### config.mk
export PLATFORM = ihp-sg13g2
export DESIGN_NAME = program_loader
export DESIGN_NICKNAME = d
export VERILOG_FILES = /design/src/rtl/program_loader.sv
export SDC_FILE = /design/constraint.sdc
export NUM_CORES = 1
export LEC_CHECK = 0
export ABC_AREA = 1
export BUFFER_PORTS_ARGS = -buffer_cell sg13g2_buf_4
export CAP_MARGIN = 20
export CELL_PAD_IN_SITES_DETAIL_PLACEMENT = 1
export CELL_PAD_IN_SITES_GLOBAL_PLACEMENT = 1
export CORE_MARGIN = 35
export CORE_UTILIZATION = 46
export CTS_BUF_LIST = sg13g2_buf_4 sg13g2_buf_8
export DETAILED_ROUTE_END_ITERATION = 8
export GPL_ROUTABILITY_DRIVEN = 0
export HOLD_SLACK_MARGIN = 0.15
export PLACE_DENSITY = 0.88
export SYNTH_ARGS = -nofsm -noshare
export SYNTH_HDL_FRONTEND = slang
export SYNTH_SLANG_ARGS = --single-unit
### constraint.sdc
create_clock -name clk -period 1.5 [get_ports clk]
set_input_delay 0.15 -clock clk [delete_from_list [all_inputs] [get_ports clk]]
set_output_delay 0.15 -clock clk [all_outputs]
set_load 0.005 [all_outputs]
### src/rtl/program_loader.sv
// program_loader: frames a length/payload/checksum byte stream into memory and releases the CPU on a clean load.
module program_loader #(
  parameter int ADDR_W = 5,
  parameter int DATA_W = 8,
  parameter int DEPTH  = 2**ADDR_W
) (
  input  logic              clk,
  input  logic              rst,
  input  logic              start,
  input  logic [DATA_W-1:0] in_data,
  input  logic              in_valid,
  output logic              in_ready,
  output logic              mem_we,
  output logic [ADDR_W-1:0] mem_addr,
  output logic [DATA_W-1:0] mem_wdata,
  output logic              cpu_rst,
  output logic              busy,
  output logic              done,
  output logic              err
);
  typedef enum logic [2:0] {IDLE, LEN, LOAD, CSUM, DONE, ERROR} state_t;
  localparam logic [DATA_W-1:0] DEPTH_B = DATA_W'(DEPTH);
  state_t            state_q, state_d;
  logic [ADDR_W:0]   idx_q, idx_d, len_q, len_d;
  logic [DATA_W-1:0] sum_q, sum_d;
  logic              in_ready_q, in_ready_d, mem_we_q, mem_we_d;
  logic [ADDR_W-1:0] mem_addr_q, mem_addr_d;
  logic [DATA_W-1:0] mem_wdata_q, mem_wdata_d;
  logic              cpu_rst_q, cpu_rst_d, busy_q, busy_d, done_q, done_d, err_q, err_d;
  logic              xfer;
  assign xfer      = in_valid && in_ready_q;
  assign in_ready  = in_ready_q;
  assign mem_we    = mem_we_q;
  assign mem_addr  = mem_addr_q;
  assign mem_wdata = mem_wdata_q;
  assign cpu_rst   = cpu_rst_q;
  assign busy      = busy_q;
  assign done      = done_q;
  assign err       = err_q;
  always_comb begin
    state_d     = state_q;
    idx_d       = idx_q;
    len_d       = len_q;
    sum_d       = sum_q;
    mem_we_d    = 1'b0;
    mem_addr_d  = mem_addr_q;
    mem_wdata_d = mem_wdata_q;
    cpu_rst_d   = cpu_rst_q;
    done_d      = done_q;
    err_d       = err_q;
    case (state_q)
      IDLE, DONE, ERROR: if (start) begin
        state_d   = LEN;
        cpu_rst_d = 1'b1;
        done_d    = 1'b0;
        err_d     = 1'b0;
        sum_d     = '0;
        idx_d     = '0;
      end
      LEN: if (xfer) begin
        sum_d   = in_data;
        len_d   = in_data[ADDR_W:0];
        state_d = (in_data == '0 || in_data > DEPTH_B) ? ERROR : LOAD;
        err_d   = (in_data == '0 || in_data > DEPTH_B);
      end
      LOAD: if (xfer) begin
        mem_we_d    = 1'b1;
        mem_addr_d  = idx_q[ADDR_W-1:0];
        mem_wdata_d = in_data;
        sum_d       = sum_q + in_data;
        idx_d       = idx_q + 1'b1;
        state_d     = (idx_d == len_q) ? CSUM : LOAD;
      end
      CSUM: if (xfer) begin
        state_d   = (DATA_W'(sum_q + in_data) == '0) ? DONE : ERROR;
        done_d    = (state_d == DONE);
        err_d     = (state_d == ERROR);
        cpu_rst_d = (state_d == ERROR);
      end
      default: state_d = IDLE;
    endcase
    in_ready_d = (state_d == LEN) || (state_d == LOAD) || (state_d == CSUM);
    busy_d     = in_ready_d;
  end
  always_ff @(posedge clk or posedge rst) begin
    if (rst) begin
      state_q     <= IDLE;
      idx_q       <= '0;
      len_q       <= '0;
      sum_q       <= '0;
      in_ready_q  <= 1'b0;
      mem_we_q    <= 1'b0;
      mem_addr_q  <= '0;
      mem_wdata_q <= '0;
      cpu_rst_q   <= 1'b1;
      busy_q      <= 1'b0;
      done_q      <= 1'b0;
      err_q       <= 1'b0;
    end else begin
      state_q     <= state_d;
      idx_q       <= idx_d;
      len_q       <= len_d;
      sum_q       <= sum_d;
      in_ready_q  <= in_ready_d;
      mem_we_q    <= mem_we_d;
      mem_addr_q  <= mem_addr_d;
      mem_wdata_q <= mem_wdata_d;
      cpu_rst_q   <= cpu_rst_d;
      busy_q      <= busy_d;
      done_q      <= done_d;
      err_q       <= err_d;
    end
  end
endmodule
Yosys cells after proc, flatten, opt, wreduce, memory -nomap -nowiden
Cells that the tools add are included.
- logic and storage cells: 72
- register bits after elaboration: 41
- output and inout port bits: 19
- add/sub/neg operators: 2
- muxes and demuxes: 25
- reduce and logical (&&, ||, !) cells: 18
- equal/unequal tests: 15
- magnitude comparators: 1
- operator list (operator ; count):
    $mux 8 ; 3
    $pmux 8 s3 ; 1
    $logic_not 8->1 ; 2
    $mux 3 ; 5
    $eq 3x2->1 const B ; 4
    $eq 3x3->1 const B ; 4
    $mux 6 ; 2
    $pmux 3 s4 ; 1
    $pmux 6 s2 ; 1
    $mux 1 ; 9
    $add 8x8->8 ; 1
    $gt 8x6->1 const B ; 1
    $ne 2x2->1 const B ; 4
    $reduce_and 4->1 ; 2
    $add 6x1->6 const B ; 1
    $eq 3x1->1 const B ; 2
    $eq 6x6->1 ; 1
    $reduce_and 3->1 ; 2
    $reduce_bool 3->1 ; 2
    $pmux 1 s2 ; 2
    $reduce_and 2->1 ; 2
    $reduce_bool 2->1 ; 2
    $logic_not 3->1 ; 1
    $logic_or 1x1->1 ; 3
    other kinds (3) ; 3

Logic depth before layout (Yosys ltp)
Gate-level depths: netlist of the first run.
- depth in word-level cells: 8
- depth in mapped cells: 16
- gate-level depth less buffers: 16

Worst setup path after synthesis of the first run
No wires, ideal clock.
- path type: register to register
- from: register idx_q[0]
- to: register busy_q (netlist: busy)
- setup time: 117 ps
- path buffers: 0
- cell stages (with the launch flop): 11
- arrival time: 1097 ps
- path slack: 286 ps
- cell sequence: dfrbpq_1 -> nand3_1 -> nor2_1 -> nand2_1 -> xor2_1 -> xor2_1 -> nand4_1 -> o21ai_1 -> nand2b_1 -> nand3_1 -> a21o_1
- cells in the longest elaborated chain, start to end: 8
- elaborated cells between the ends (all ways): 10
- those cells by class: add/sub: 1; eq/ne: 4; mux: 3; reduce/logical: 2
- ends and longest elaborated chain (item ; line ; source):
    start: declaration ; 24 ; logic [ADDR_W:0] idx_q, idx_d, len_q, len_d;
    start signal: assignment ; 101 ; idx_q <= idx_d;
    $add 6x1->6 (*) ; 71 ; idx_d = idx_q + 1'b1;
    $eq 6x6->1 (*) ; 72 ; state_d = (idx_d == len_q) ? CSUM : LOAD;
    $mux 1 (*) ; 72 ;
    $mux 3 (*) ; 66 ; LOAD: if (xfer) begin
    $pmux 3 s4 (*) ; 51 ; case (state_q)
    $eq 3x1->1 or $eq 3x2->1 (tied branches) ; 82 ; in_ready_d = (state_d == LEN) || (state_d == LOAD) || (state_d == CSUM);
    $logic_or 1x1->1 ; 82 ;
    $logic_or 1x1->1 (*) ; 82 ;
    via busy_d ; 29 ; logic cpu_rst_q, cpu_rst_d, busy_q, busy_d, done_q, done_d, err_q, err_d;
    end signal: assignment ; 109 ; busy_q <= busy_d;
    end: declaration ; 29 ;
The timed path passes the listed nets; every way through them passes the cells marked *.
A chain may end at the register's enable or synchronous reset.

Worst setup path in the final report of the first run
- from: input port in_data[3]
- to: register busy_q (netlist: busy)
- cells in the longest elaborated chain, start to end: 8
- elaborated cells between the ends (all ways): 15
- those cells by class: add/sub: 1; order compare: 1; eq/ne: 3; mux: 5; reduce/logical: 5
- ends and longest elaborated chain (item ; line ; source):
    start: declaration ; 10 ; input logic [DATA_W-1:0] in_data,
    $gt 8x6->1 or $logic_not 8->1 (tied branches) ; 63 ; state_d = (in_data == '0 || in_data > DEPTH_B) ? ERROR : LOAD;
    $logic_or 1x1->1 (*) ; 63 ;
    $mux 3 (*) ; 63 ;
    $mux 3 (*) ; 60 ; LEN: if (xfer) begin
    $pmux 3 s4 (*) ; 51 ;
    via state_d[2] ; 23 ; state_t state_q, state_d;
    $eq 3x1->1 or $eq 3x2->1 (tied branches) ; 82 ;
    $logic_or 1x1->1 ; 82 ;
    $logic_or 1x1->1 (*) ; 82 ;
    via busy_d ; 29 ;
Marks and branches as above.

==> results.txt, run 1 <==
----------------------------------------------------
[Outcome]
  Outcome ... completed

[GRT]
  Number of global-route vias before repair ... 1950
  Total routing usage reported by global routing ... 0.0425
  GRT Residual Overflow ... 0
  Initial antenna violation count ... 0
  Largest net degree at the start of global routing ... 9
  First-pass GRT wire length ... 12.7 mm

[Die]
  Number of ports placed on the die boundary ... 31
  Vertical die dimension ... 162 µm
  Standard-cell rows ... 23
  Die outline area ... roughly 26000 µm²
  Tap cells ... 0
  Initial Utilization ... 0.490
  Core footprint ... ~8000 µm²
  Chip width ... 162 µm

[Drt]
  Detailed-router iteration count before antenna repair ... 4
  Total number of vias ... 1863
  Iter 0 DRT Violations ... 90
  Average via count per standard cell ... 5.79
  Detailed Route WL ... 8.17 mm
  Post-DR wirelength/cell ... between 20 and 30 µm
  Post-route ant nets ... 0
  Remaining design rule violation count ... 0

[STA]
  Number of endpoints failing setup at the final stage ... 0
  Final-report max-slew violation count ... 0
  RSZ-0062 raised after global routing ... no
  Transition time at the pin with the least slew margin ... 0.277 ns
  Max-fanout violation count ... 0
  Highest attainable clock frequency ... 0.710 GHz
  Layout Skew ... roughly 0.005 ns
  Worst Hold Margin ... 0.170 ns
  Final critical-path required period ... 1.41 ns
  Final TNS setup ... 0 ns
  Relative max-transition margin ... 0.890
  Final period util ... 0.939
  Count of endpoints failing hold in the final timing report ... 0

[Clocking]
  Number of clock sinks seen by CTS ... 41
  TritonCTS clock tree ... built
  CTS Root Cell ... sg13g2_buf_4
  Clock transition at path regs ... 0.04 ns
  Clock latency on the worst-skew pair ... roughly 0.23 ns
  Number of H-tree branching levels ... 3
  Number of CTS-inserted buffers ... 9
  Deepest clock path buffer count ... 2

[Power and ir drop]
  Total leakage power ... 195 nW
  Max VDD drop ... 12100 µV
  Areal power density over the cells ... 798 nW/µm²

[Critical path]
  Crit start category ... input port
  Crit-path max FO ... 4
  CP Data Required Time ... 1.62 ns
  Arr. time, crit path ... 1.52 ns
  Register-to-register setup slack ... about 0.13 ns
  WS Path Type ... in -> reg
  Kind of end point of the critical path ... flop

[Yosys]
  Portion of the post-synthesis area used by sequential elements ... 0.514
  Nets in the synthesized netlist ... 265
  Yosys Warn Count ... 1
  Area of the mapped netlist ... between 3000 and 4000 µm²
  Share of synthesized area spent on multiplexers ... 0.00929
  Share of the synthesized netlist area taken by xor and xnor gates ... 0.0855
  Synthesized instance count ... ~250
  Post-synthesis register bit count ... 41
  Per-instance average area after synthesis ... 15.4 µm²
  Post-synthesis simple-gate area fraction ... 0.204
  Compound-Gate Fraction of Synth Area ... 0.132
  Cell variety after synth ... 25
  Dominant combinational cell family by area after synthesis ... simple AND/OR/NAND/NOR gates

[Layout]
  Count of non-filler cells in the finished layout ... ~320
  Number of antenna cells inserted ... 0
  Number of fillers in the final layout ... 541
  Nets ... between 300 and 400
  Fraction of layout instances using a drive strength above 1 ... 0.183
  Finished layout cell area ... 4770 µm²
  Area grow syn2layout ... 22.1%

[Place]
  Half-perimeter wire length of the detailed placement result ... ~6.4 mm
  Count of port buffers added during placement ... 30
  Placed Cells ... 296
  Cell area after placement ... 4440 µm²

[Min path]
  Min-delay worst type ... in -> reg

[Job]
  Reported max-cap violation count ... 0

----------------------------------------------------
[cells in the mapped netlist, drive strengths merged]
cell type | number | share of area
nand4 | 1 | 0.0028
a22oi | 8 | 0.022
buf | 6 | 0.012
nand2b | 3 | 0.0070
dfrbpq | 41 | 0.51
nand3b | 1 | 0.0033
nor2 | 28 | 0.053
inv | 30 | 0.042
a21oi | 22 | 0.053
nor3 | 2 | 0.0046
a21o | 3 | 0.0098
nand2 | 49 | 0.10
a221oi | 1 | 0.0037
o21ai | 19 | 0.044
xnor2 | 9 | 0.033
xor2 | 14 | 0.052
nor2b | 3 | 0.0079
nand3 | 11 | 0.026
mux2 | 2 | 0.0093
[path summary, 6_finish.rpt]
check / startpoint / endpoint / cells past startpoint
max: in_data[3] / busy / 12
min: in_data[4] / mem_wdata[4] / 3
max reg2reg: idx_q[0] / busy / 11
min reg2reg: mem_addr[0] / mem_addr[0] / 2
max in group asynchronous: rst / busy / 4
min in group asynchronous: rst / mem_wdata[0] / 2
[final cells by class]
cell class	count	area, µm²	area share
clock buffers	9	131	0.0274
clock inverters	7	38.1	0.00799
inverters	30	165	0.0346
multi-input cells	176	1700	0.357
flip-flops and latches	41	2010	0.421
repair buffers	59	724	0.152
[power breakdown]
group	internal (mW)	switching (mW)
registers	1.92	0.142
logic	0.550	0.695
clock network	0.234	0.257
[worst max-delay path, cell delays in order]
cell                  delay (ns)
sg13g2_dlygate4sd3_1        0.36
sg13g2_buf_4                0.09
sg13g2_inv_1                0.07
sg13g2_nand3_1              0.11
sg13g2_nor3_2               0.10
sg13g2_xnor2_1              0.12
sg13g2_nand3_1              0.15
sg13g2_nand2_1              0.08
sg13g2_nor2_1               0.04
sg13g2_nand3b_1             0.11
sg13g2_inv_1                0.04
sg13g2_a21o_1               0.10
[layout by cell type, fill, tap and decap left out, types with 5 or more instances in the layout]
master	netlist	routed
sg13g2_a21oi_1	21	21
sg13g2_a22oi_1	8	8
sg13g2_buf_1	5	20
sg13g2_buf_4	0	40
sg13g2_dfrbpq_1	41	41
sg13g2_dlygate4sd3_1	0	5
sg13g2_inv_1	29	36
sg13g2_nand2_1	39	38
sg13g2_nand2_2	10	11
sg13g2_nand3_1	11	11
sg13g2_nor2_1	27	26
sg13g2_o21ai_1	19	19
sg13g2_xnor2_1	9	9
sg13g2_xor2_1	14	14
[per-stage QoR]
stage / utilization / power [mW] / worst slack (ns)
floorplan: - / 2.84 / 0.286
global placement: 0.557 / 3.23 / 0.128
detailed placement: 0.557 / 3.28 / 0.0816
CTS: 0.591 / 3.79 / 0.00982
global route: 0.598 / 4.02 / 0.000662
finish: 0.598 / 3.80 / 0.0913
[registers in the layout (all words and copies together) (netlist names)]
signal and cells:
state_q 3, sum_q 8, err 1, mem_wdata 8, cpu_rst 1, done 1, busy 1, len_q 6
idx_q 6, mem_we 1, mem_addr 5
[logic make-up after synthesis]
kind of cell / after synthesis
AO/OA/AOI/OAI: 53
XOR/XNOR: 23
buffers and inverters: 36
flip-flops: 41
multiplexers: 2
AND/OR/NAND/NOR: 98
[layer usage]
metal | wire length [µm] | global-route usage | vias to the layer above | share of wire
Metal1 | - | - | 989 | -
Metal2 | 4300 | 0.102 | 847 | 0.53
Metal3 | 3730 | 0.0709 | 25 | 0.46
Metal4 | 120 | 0 | 2 | 0.015
Metal5 | 27 | 0 | - | 0.0033
[repair_timing]
| item | CTS | global route |
|---|---|---|
| setup buffers | 0 | 4 |
| endpoints found under the setup margin | 0 | 6 |
| hold buffers | 6 | 0 |
| resized for setup | 0 | 5 |
| endpoints found under the hold margin | 12 | 0 |
Note: power is estimated with default switching activity, not from simulation.
==> run 2: changes to the inputs <==
--- a/config.mk
+++ b/config.mk
@@ -5,18 +5,17 @@
 export SDC_FILE = /design/constraint.sdc
 export NUM_CORES = 1
 export LEC_CHECK = 0
-export ABC_AREA = 1
 export BUFFER_PORTS_ARGS = -buffer_cell sg13g2_buf_4
 export CAP_MARGIN = 20
 export CELL_PAD_IN_SITES_DETAIL_PLACEMENT = 1
 export CELL_PAD_IN_SITES_GLOBAL_PLACEMENT = 1
 export CORE_MARGIN = 35
-export CORE_UTILIZATION = 46
+export CORE_UTILIZATION = 50
 export CTS_BUF_LIST = sg13g2_buf_4 sg13g2_buf_8
 export DETAILED_ROUTE_END_ITERATION = 8
 export GPL_ROUTABILITY_DRIVEN = 0
 export HOLD_SLACK_MARGIN = 0.15
-export PLACE_DENSITY = 0.88
+export PLACE_DENSITY = 0.92
 export SYNTH_ARGS = -nofsm -noshare
 export SYNTH_HDL_FRONTEND = slang
 export SYNTH_SLANG_ARGS = --single-unit
==> constraint.sdc (replaced) <==
create_clock -name clk -period 1.8 [get_ports clk]
set_input_delay 0.18 -clock clk [delete_from_list [all_inputs] [get_ports clk]]
set_output_delay 0.18 -clock clk [all_outputs]
set_load 0.005 [all_outputs]
==> run 2 against run 1 <==
Compared with the run above:
- setup slack better by 0.036 ns
- combinational power fell by 9%
- clock skew hardly changed
- flip-flop and latch count did not move
- cell area up 8.8%
- critical path type unchanged
- largest power group unchanged
- highest routed layer unchanged
==> results.txt, run 2 <==
----------------------------------------------------
[Power and ir drop]
  Switching Fraction ... 0.302 (+0.0145)
  Overall Power ... 3.34 mW (-12%)
  Max VDD drop ... 8350 µV (-31%)
  Part of the total power dissipated in the clock network ... 0.126 (-0.003)
  Share of power burned in combinational logic ... 0.339 (+0.012)
  Power Internal ... 2.33 mW (-14%)
  Areal power density over the cells ... 644 nW/µm² (-19%)
  Net Switching ... 1.01 mW (-7.7%)
  Part of the total power dissipated in sequential elements ... 0.536 (-0.007)
  Total leakage power ... 210 nW (+7.9%)

[Die]
  Standard-cell rows ... 24 (+4.3%)
  Vertical die dimension ... 166 µm (+2.5%)
  Initial Utilization ... 0.531 (+0.0414)
  Tap cells ... 0 (unchanged)
  Number of ports placed on the die boundary ... 31 (unchanged)
  Core footprint ... 8710 µm² (+9.3%)
  Chip width ... 166 µm (+2.5%)
  Die outline area ... 27600 µm² (+5.1%)

[Drt]
  Remaining design rule violation count ... 0 (unchanged)
  Iter 0 DRT Violations ... 134 (+49%)
  Average via count per standard cell ... 6.59 (+14%)
  Post-DR wirelength/cell ... 29.3 µm (+15%)
  Detailed Route WL ... 9.93 mm (+21%)
  Post-route ant nets ... 0 (unchanged)
  Total number of vias ... 2233 (+20%)
  Detailed-router iteration count before antenna repair ... 4 (unchanged)

[STA]
  Count of endpoints failing hold in the final timing report ... 0 (unchanged)
  Transition time at the pin with the least slew margin ... 0.389 ns (+0.112 ns)
  Layout Skew ... 0.00482 ns (-0.000288 ns)
  Max-fanout violation count ... 0 (unchanged)
  Number of endpoints failing setup at the final stage ... 0 (unchanged)
  Final-report max-slew violation count ... 0 (unchanged)
  Highest attainable clock frequency ... approximately 0.6 GHz
  Relative max-transition margin ... 0.845 (-0.0447)
  RSZ-0062 raised after global routing ... no
  Final critical-path required period ... between 1.5 and 2 ns
  Final period util ... 0.929
  Final TNS setup ... 0 ns (unchanged)

[GRT]
  Total routing usage reported by global routing ... 0.0482 (+0.00567)
  Number of global-route vias before repair ... 2303 (+18%)
  First-pass GRT wire length ... 15.6 mm (+23%)
  Initial antenna violation count ... 0 (unchanged)
  GRT Residual Overflow ... 0 (unchanged)
  Largest net degree at the start of global routing ... 9 (unchanged)

[Yosys]
  Area of the mapped netlist ... 4630 µm² (+18%)
  Synth area leader ... sg13g2_dfrbpq_1
  Portion of synthesized cell area occupied by the leading cell type ... 0.434 (-0.0803)
  Primary flip-flop cell chosen by synthesis mapping ... sg13g2_dfrbpq_1
  Portion of the post-synthesis area used by sequential elements ... 0.434 (-0.0803)
  Synthesized instance count ... 287 (+13%)
  Nets in the synthesized netlist ... 299 (+13%)
  Yosys Warn Count ... 1 (unchanged)
  Dominant cells by area after synthesis ... sg13g2_dfrbpq_1 43%, sg13g2_o21ai_1 6.5%, sg13g2_mux2_1 6.3%
  Cell variety after synth ... 33 (+32%)
  Most common cell in the netlist ... sg13g2_dfrbpq_1
  Commonest cells in the synthesized netlist ... 41 x sg13g2_dfrbpq_1, 33 x sg13g2_o21ai_1, 23 x sg13g2_nand2_1
  Per-instance average area after synthesis ... 16.1 µm² (+4.5%)
  Post-synthesis register bit count ... 41 (unchanged)

[Layout]
  Number of fillers in the final layout ... 596 (+10%)
  Nets ... 346 (+5.2%)
  Number of antenna cells inserted ... 0 (unchanged)
  Commonest non-fill, non-tap cell in the layout ... sg13g2_dfrbpq_1
  Multi-input combinational cell area ... 2300 µm² (+36%)
  Area grow syn2layout ... 12.1%
  Area taken by flip-flops and latches ... 2010 µm² (unchanged)
  Fraction of layout instances using a drive strength above 1 ... 0.139 (-0.0446)
  Most used cells in the layout excluding fill and tap cells ... 41 x sg13g2_dfrbpq_1, 40 x sg13g2_buf_4, 33 x sg13g2_o21ai_1, 23 x sg13g2_inv_1, 23 x sg13g2_nand2_1
  Count of non-filler cells in the finished layout ... 339 (+5.3%)

[Job]
  Reported max-cap violation count ... 0 (unchanged)

[Critical path]
  Arr. time, crit path ... 1.78 ns (+0.26 ns)
  CP Data Required Time ... 1.91 ns (+0.29 ns)
  WS Path Type ... in -> reg
  Crit start category ... input port
  Kind of end point of the critical path ... flop
  Reg2reg start ... sum_q[0]
  Startpoint of the worst setup timing path ... in_data[4]
  Crit-path max FO ... 6 (+2)

[Clocking]
  Clock transition at path regs ... 0.05 ns (about the same)
  CTS Root Cell ... sg13g2_buf_4
  Number of clock sinks seen by CTS ... 41 (unchanged)
  Deepest clock path buffer count ... 2 (unchanged)
  TritonCTS clock tree ... built
  Post-CTS setup repair buffer count ... 0 (unchanged)
  Number of H-tree branching levels ... 3 (unchanged)
  Clock latency on the worst-skew pair ... 0.22 ns (about the same)
  Number of CTS-inserted buffers ... 9 (unchanged)
  Resize count post-CTS ... 0 (unchanged)
  Post-CTS Hold Buffers ... 0 (-6)

[Place]
  Half-perimeter wire length of the detailed placement result ... 7.78 mm (+21%)
  Placed Cells ... 322 (+8.8%)
  Count of port buffers added during placement ... 30 (unchanged)

[Min path]
  Min-delay worst type ... in -> reg
  Hold Path Origin ... in_data[7]

[Outcome]
  Outcome ... completed

----------------------------------------------------
## run 2: cell types whose count changed after synthesis, moves of 7 or more
| cell | change |
|---|---|
| sg13g2_a21oi_1 | -7 |
| sg13g2_nand2_2 | -9 |
| sg13g2_nand2_1 | -16 |
| sg13g2_nor3_1 | +12 |
| sg13g2_xor2_1 | -7 |
| sg13g2_o21ai_1 | +14 |
| sg13g2_nand4_1 | +7 |
| sg13g2_mux2_1 | +14 |
| sg13g2_inv_1 | -13 |
## run 2: kinds of logic (layout without fill, tap and decap cells)
group           count (synthesis)  in the layout  share of synthesized area
mux                            18             18                     0.0714
buf+inv                        33             85                     0.0678
flops                          41             41                      0.434
xor+xnor                       22             22                     0.0690
compound gates                 72             72                      0.160
simple gates                  101            101                      0.198
## run 2: path summary, 6_finish.rpt
check | end | slack, ns | cells past startpoint
setup reg to reg | cpu_rst | 0.16 | 8
setup / recovery | state_q[0] | 0.13 | 10
max in group asynchronous | state_q[0] | 0.98 | 4
min in group asynchronous | idx_q[4] | 0.28 | 2
hold reg to reg | mem_wdata[6] | 0.30 | 2
hold / removal | sum_q[7] | 0.17 | 3
## run 2: critical path: stages
cell and delay [ns]:
sg13g2_dlygate4sd3_1 0.35, sg13g2_buf_4 0.11, sg13g2_buf_1 0.15, sg13g2_o21ai_1 0.08, sg13g2_and2_1 0.14, sg13g2_a221oi_1 0.22
sg13g2_nor3_1 0.09, sg13g2_nor4_2 0.16, sg13g2_or3_1 0.18, sg13g2_a21o_1 0.12
## run 2: power by group through the flow
stage / clock network [mW] / registers, mW / logic (mW)
floorplan: 0 / 1.74 / 0.830
global placement: 0 / 1.79 / 1.07
detailed placement: 0 / 1.80 / 1.13
CTS: 0.432 / 1.79 / 1.13
global route: 0.471 / 1.82 / 1.25
finish: 0.419 / 1.79 / 1.13
## run 2: layer usage
layer / vias to the layer above / global-route usage / wire (µm)
Metal4: 2 / 0 / 204
Metal2: 1052 / 0.129 / 5710
Metal1: 1146 / - / -
Metal5: - / 0 / 5
Metal3: 33 / 0.0698 / 4010
## run 2: cell type report
class,instances,area share
sequential,41,0.387
inverter,16,0.0168
clock inverter,7,0.00735
clock buffer,9,0.0252
timing repair buffer,53,0.119
multi-input combinational,213,0.444
## run 2: per-stage QoR
| stage | hold slack, ns | util | setup slack (ns) | cell area (µm²) |
|---|---|---|---|---|
| after floorplan | 0.270 | - | 0.411 | 4630 |
| after global placement | 0.275 | 0.574 | 0.251 | 5000 |
| after detailed placement | 0.284 | 0.574 | 0.188 | 5000 |
| after CTS | 0.158 | 0.594 | 0.171 | 5170 |
| after global routing | 0.150 | 0.596 | 0.0152 | 5190 |
| final | 0.172 | 0.596 | 0.127 | 5190 |
==> run 3: changes to the inputs <==
--- a/config.mk
+++ b/config.mk
@@ -9,9 +9,9 @@
 export CAP_MARGIN = 20
 export CELL_PAD_IN_SITES_DETAIL_PLACEMENT = 1
 export CELL_PAD_IN_SITES_GLOBAL_PLACEMENT = 1
+export CORE_ASPECT_RATIO = 1.75
 export CORE_MARGIN = 35
 export CORE_UTILIZATION = 50
-export CTS_BUF_LIST = sg13g2_buf_4 sg13g2_buf_8
 export DETAILED_ROUTE_END_ITERATION = 8
 export GPL_ROUTABILITY_DRIVEN = 0
 export HOLD_SLACK_MARGIN = 0.15
==> run 3 against run 2 <==
Compared with the run above:
- total power is 0.23% lower
- critical path type is now reg -> reg
- sequential power hardly changed
- combinational power hardly changed
- cell count is 0.29% higher
==> results.txt, run 3 (synthesized netlist as in run 2, its figures left out) <==
----------------------------------------------------
[Clocking]
  Resize count post-CTS ... 0 (unchanged)
  Number of CTS-inserted buffers ... 9 (unchanged)
  Number of H-tree branching levels ... 3 (unchanged)
  Clock latency on the worst-skew pair ... 0.23 ns (about the same)
  Clock transition at path regs ... 0.04 ns (about the same)
  Post-CTS setup repair buffer count ... 0 (unchanged)
  Deepest clock path buffer count ... 2 (unchanged)
  CTS Root Cell ... sg13g2_buf_4
  Number of clock sinks seen by CTS ... 41 (unchanged)
  TritonCTS clock tree ... built

[Drt]
  Detailed-router iteration count before antenna repair ... 4 (unchanged)
  Post-DR wirelength/cell ... 28.9 µm (-1.2%)
  Metal4 wire length ... 192 µm (-5.9%)
  Total number of vias ... 2228 (-0.22%)
  Average via count per standard cell ... 6.55 (-0.52%)
  Detailed Route WL ... 9.84 mm (-0.91%)
  Remaining design rule violation count ... 0 (unchanged)
  Post-route ant nets ... 0 (unchanged)
  Wire length on Metal2 ... 6.09 mm (+6.7%)
  Iter 0 DRT Violations ... 131 (-2.2%)
  Routed Metal3 length ... 3.54 mm (-12%)

[STA]
  Final critical-path required period ... 1.66 ns (-0.0127 ns)
  Final period util ... 0.922 (-0.00707)
  Max-fanout violation count ... 0 (unchanged)
  Relative max-transition margin ... 0.870 (+0.0252)
  Transition time at the pin with the least slew margin ... 0.326 ns (-0.0631 ns)
  Final TNS setup ... 0 ns (unchanged)
  Layout Skew ... 0.00810 ns (+0.00328 ns)
  Final-report max-slew violation count ... 0 (unchanged)
  Worst Hold Margin ... 0.166 ns (-0.00554 ns)
  Count of endpoints failing hold in the final timing report ... 0 (unchanged)
  Number of endpoints failing setup at the final stage ... 0 (unchanged)
  RSZ-0062 raised after global routing ... no
  Highest attainable clock frequency ... 0.602 GHz (+0.77%)

[Power and ir drop]
  Total leakage power ... 207 nW (-1.9%)
  Overall Power ... 3.33 mW (-0.23%)
  Max VDD drop ... 5030 µV (-40%)
  Areal power density over the cells ... 642 nW/µm² (-0.30%)

[Die]
  Tap cells ... 0 (unchanged)
  Chip width ... 143 µm (-14%)
  Die outline area ... 28200 µm² (+1.9%)
  Vertical die dimension ... 197 µm (+19%)
  Number of ports placed on the die boundary ... 31 (unchanged)
  Standard-cell rows ... 32 (+33%)
  Initial Utilization ... 0.528 (-0.00352)
  Core footprint ... 8770 µm² (+0.67%)

[Place]
  Half-perimeter wire length of the detailed placement result ... 7.75 mm (-0.37%)
  Count of port buffers added during placement ... 30 (unchanged)

[Layout]
  Fraction of layout instances using a drive strength above 1 ... 0.141 (+0.00253)
  Most used cells in the layout excluding fill and tap cells ... 41 x sg13g2_dfrbpq_1, 39 x sg13g2_buf_4, 33 x sg13g2_o21ai_1, 23 x sg13g2_inv_1, 23 x sg13g2_nand2_1
  Commonest non-fill, non-tap cell in the layout ... sg13g2_dfrbpq_1
  Number of fillers in the final layout ... 631 (+5.9%)
  Nets ... 347 (+0.29%)
  Number of antenna cells inserted ... 0 (unchanged)
  Area grow syn2layout ... 12.2% (about the same)

[GRT]
  Largest net degree at the start of global routing ... 9 (unchanged)
  GRT Residual Overflow ... 0 (unchanged)
  First-pass GRT wire length ... 15.3 mm (-2.2%)
  Number of global-route vias before repair ... 2237 (-2.9%)
  Initial antenna violation count ... 0 (unchanged)
  Total routing usage reported by global routing ... 0.0483 (+0.000115)

[Critical path]
  Cell depth of the worst flop-to-flop path ... 8 (unchanged)
  CP Data Required Time ... 1.91 ns (about the same)
  Crit-path max FO ... 7 (+1)
  Kind of end point of the critical path ... flop
  WS Path Type ... reg -> reg
  Arr. time, crit path ... 1.77 ns (about the same)
  Crit start category ... flop

[Min path]
  Min-delay worst type ... in -> reg
  Depth of the worst hold-timing path ... 2 (-1)

[Outcome]
  Outcome ... completed

[Job]
  Reported max-cap violation count ... 0 (unchanged)

----------------------------------------------------
run 3: changes by cell type in the layout (fill, tap and decap cells not counted), sizes merged:
cell | previous run | this run
buf | 61 | 62
run 3: final timing paths:
check / start / endpoint / slack (ns)
worst max-delay path: sum_q[0] / state_q[0] / 0.14
worst min-delay path: in_data[2] / mem_wdata[2] / 0.17
worst max register to register: sum_q[0] / state_q[0] / 0.14
worst min register to register: mem_addr[3] / mem_addr[3] / 0.29
max in group asynchronous: rst / mem_addr[1] / 1.09
min in group asynchronous: rst / mem_we / 0.25
run 3: layer usage:
| metal | track usage | share of wire |
|---|---|---|
| Metal2 | 0.140 | 0.62 |
| Metal3 | 0.0596 | 0.36 |
| Metal4 | 0.00189 | 0.020 |
| Metal5 | 0 | 0.0018 |
run 3: where the power goes:
group	total (mW)	switching [mW]	internal (mW)
Clock	0.405	0.210	0.195
Sequential	1.79	0.191	1.60
Combinational	1.13	0.600	0.533
Total	3.33	1.00	2.33
run 3: stage by stage:
stage           util  cell area (µm²)  std cells  setup slack (ns)
2_1_floorplan      -             4630        287             0.411
3_3_place_gp   0.571             5010        323             0.259
3_5_place_dp   0.571             5010        323             0.173
4_1_cts        0.590             5170        339             0.166
5_1_grt        0.592             5190        340            0.0276
6_report       0.592             5190        340             0.140
run 3: final cells by class:
| type | instances | area [µm²] | share of cell area |
|---|---|---|---|
| multi-input cells | 213 | 2300 | 0.444 |
| flip-flops and latches | 41 | 2010 | 0.387 |
| repair buffers | 54 | 622 | 0.120 |
| clock buffers | 9 | 131 | 0.0252 |
| inverters | 16 | 87.1 | 0.0168 |
| clock inverters | 7 | 38.1 | 0.00734 |
run 3: worst max-delay path, stage by stage (launching register included):
cell and delay [ns]:
sg13g2_dfrbpq_1 0.26, sg13g2_nand2_2 0.11, sg13g2_o21ai_1 0.29, sg13g2_a21oi_2 0.15
sg13g2_a221oi_1 0.21, sg13g2_nor3_1 0.08, sg13g2_nor4_2 0.16, sg13g2_or3_1 0.17
sg13g2_a21o_1 0.11
run 3: timing repair:
item	4_1_cts	5_1_grt
hold endpoints to repair	0	1
setup endpoints to repair	0	0
hold buffers	0	1
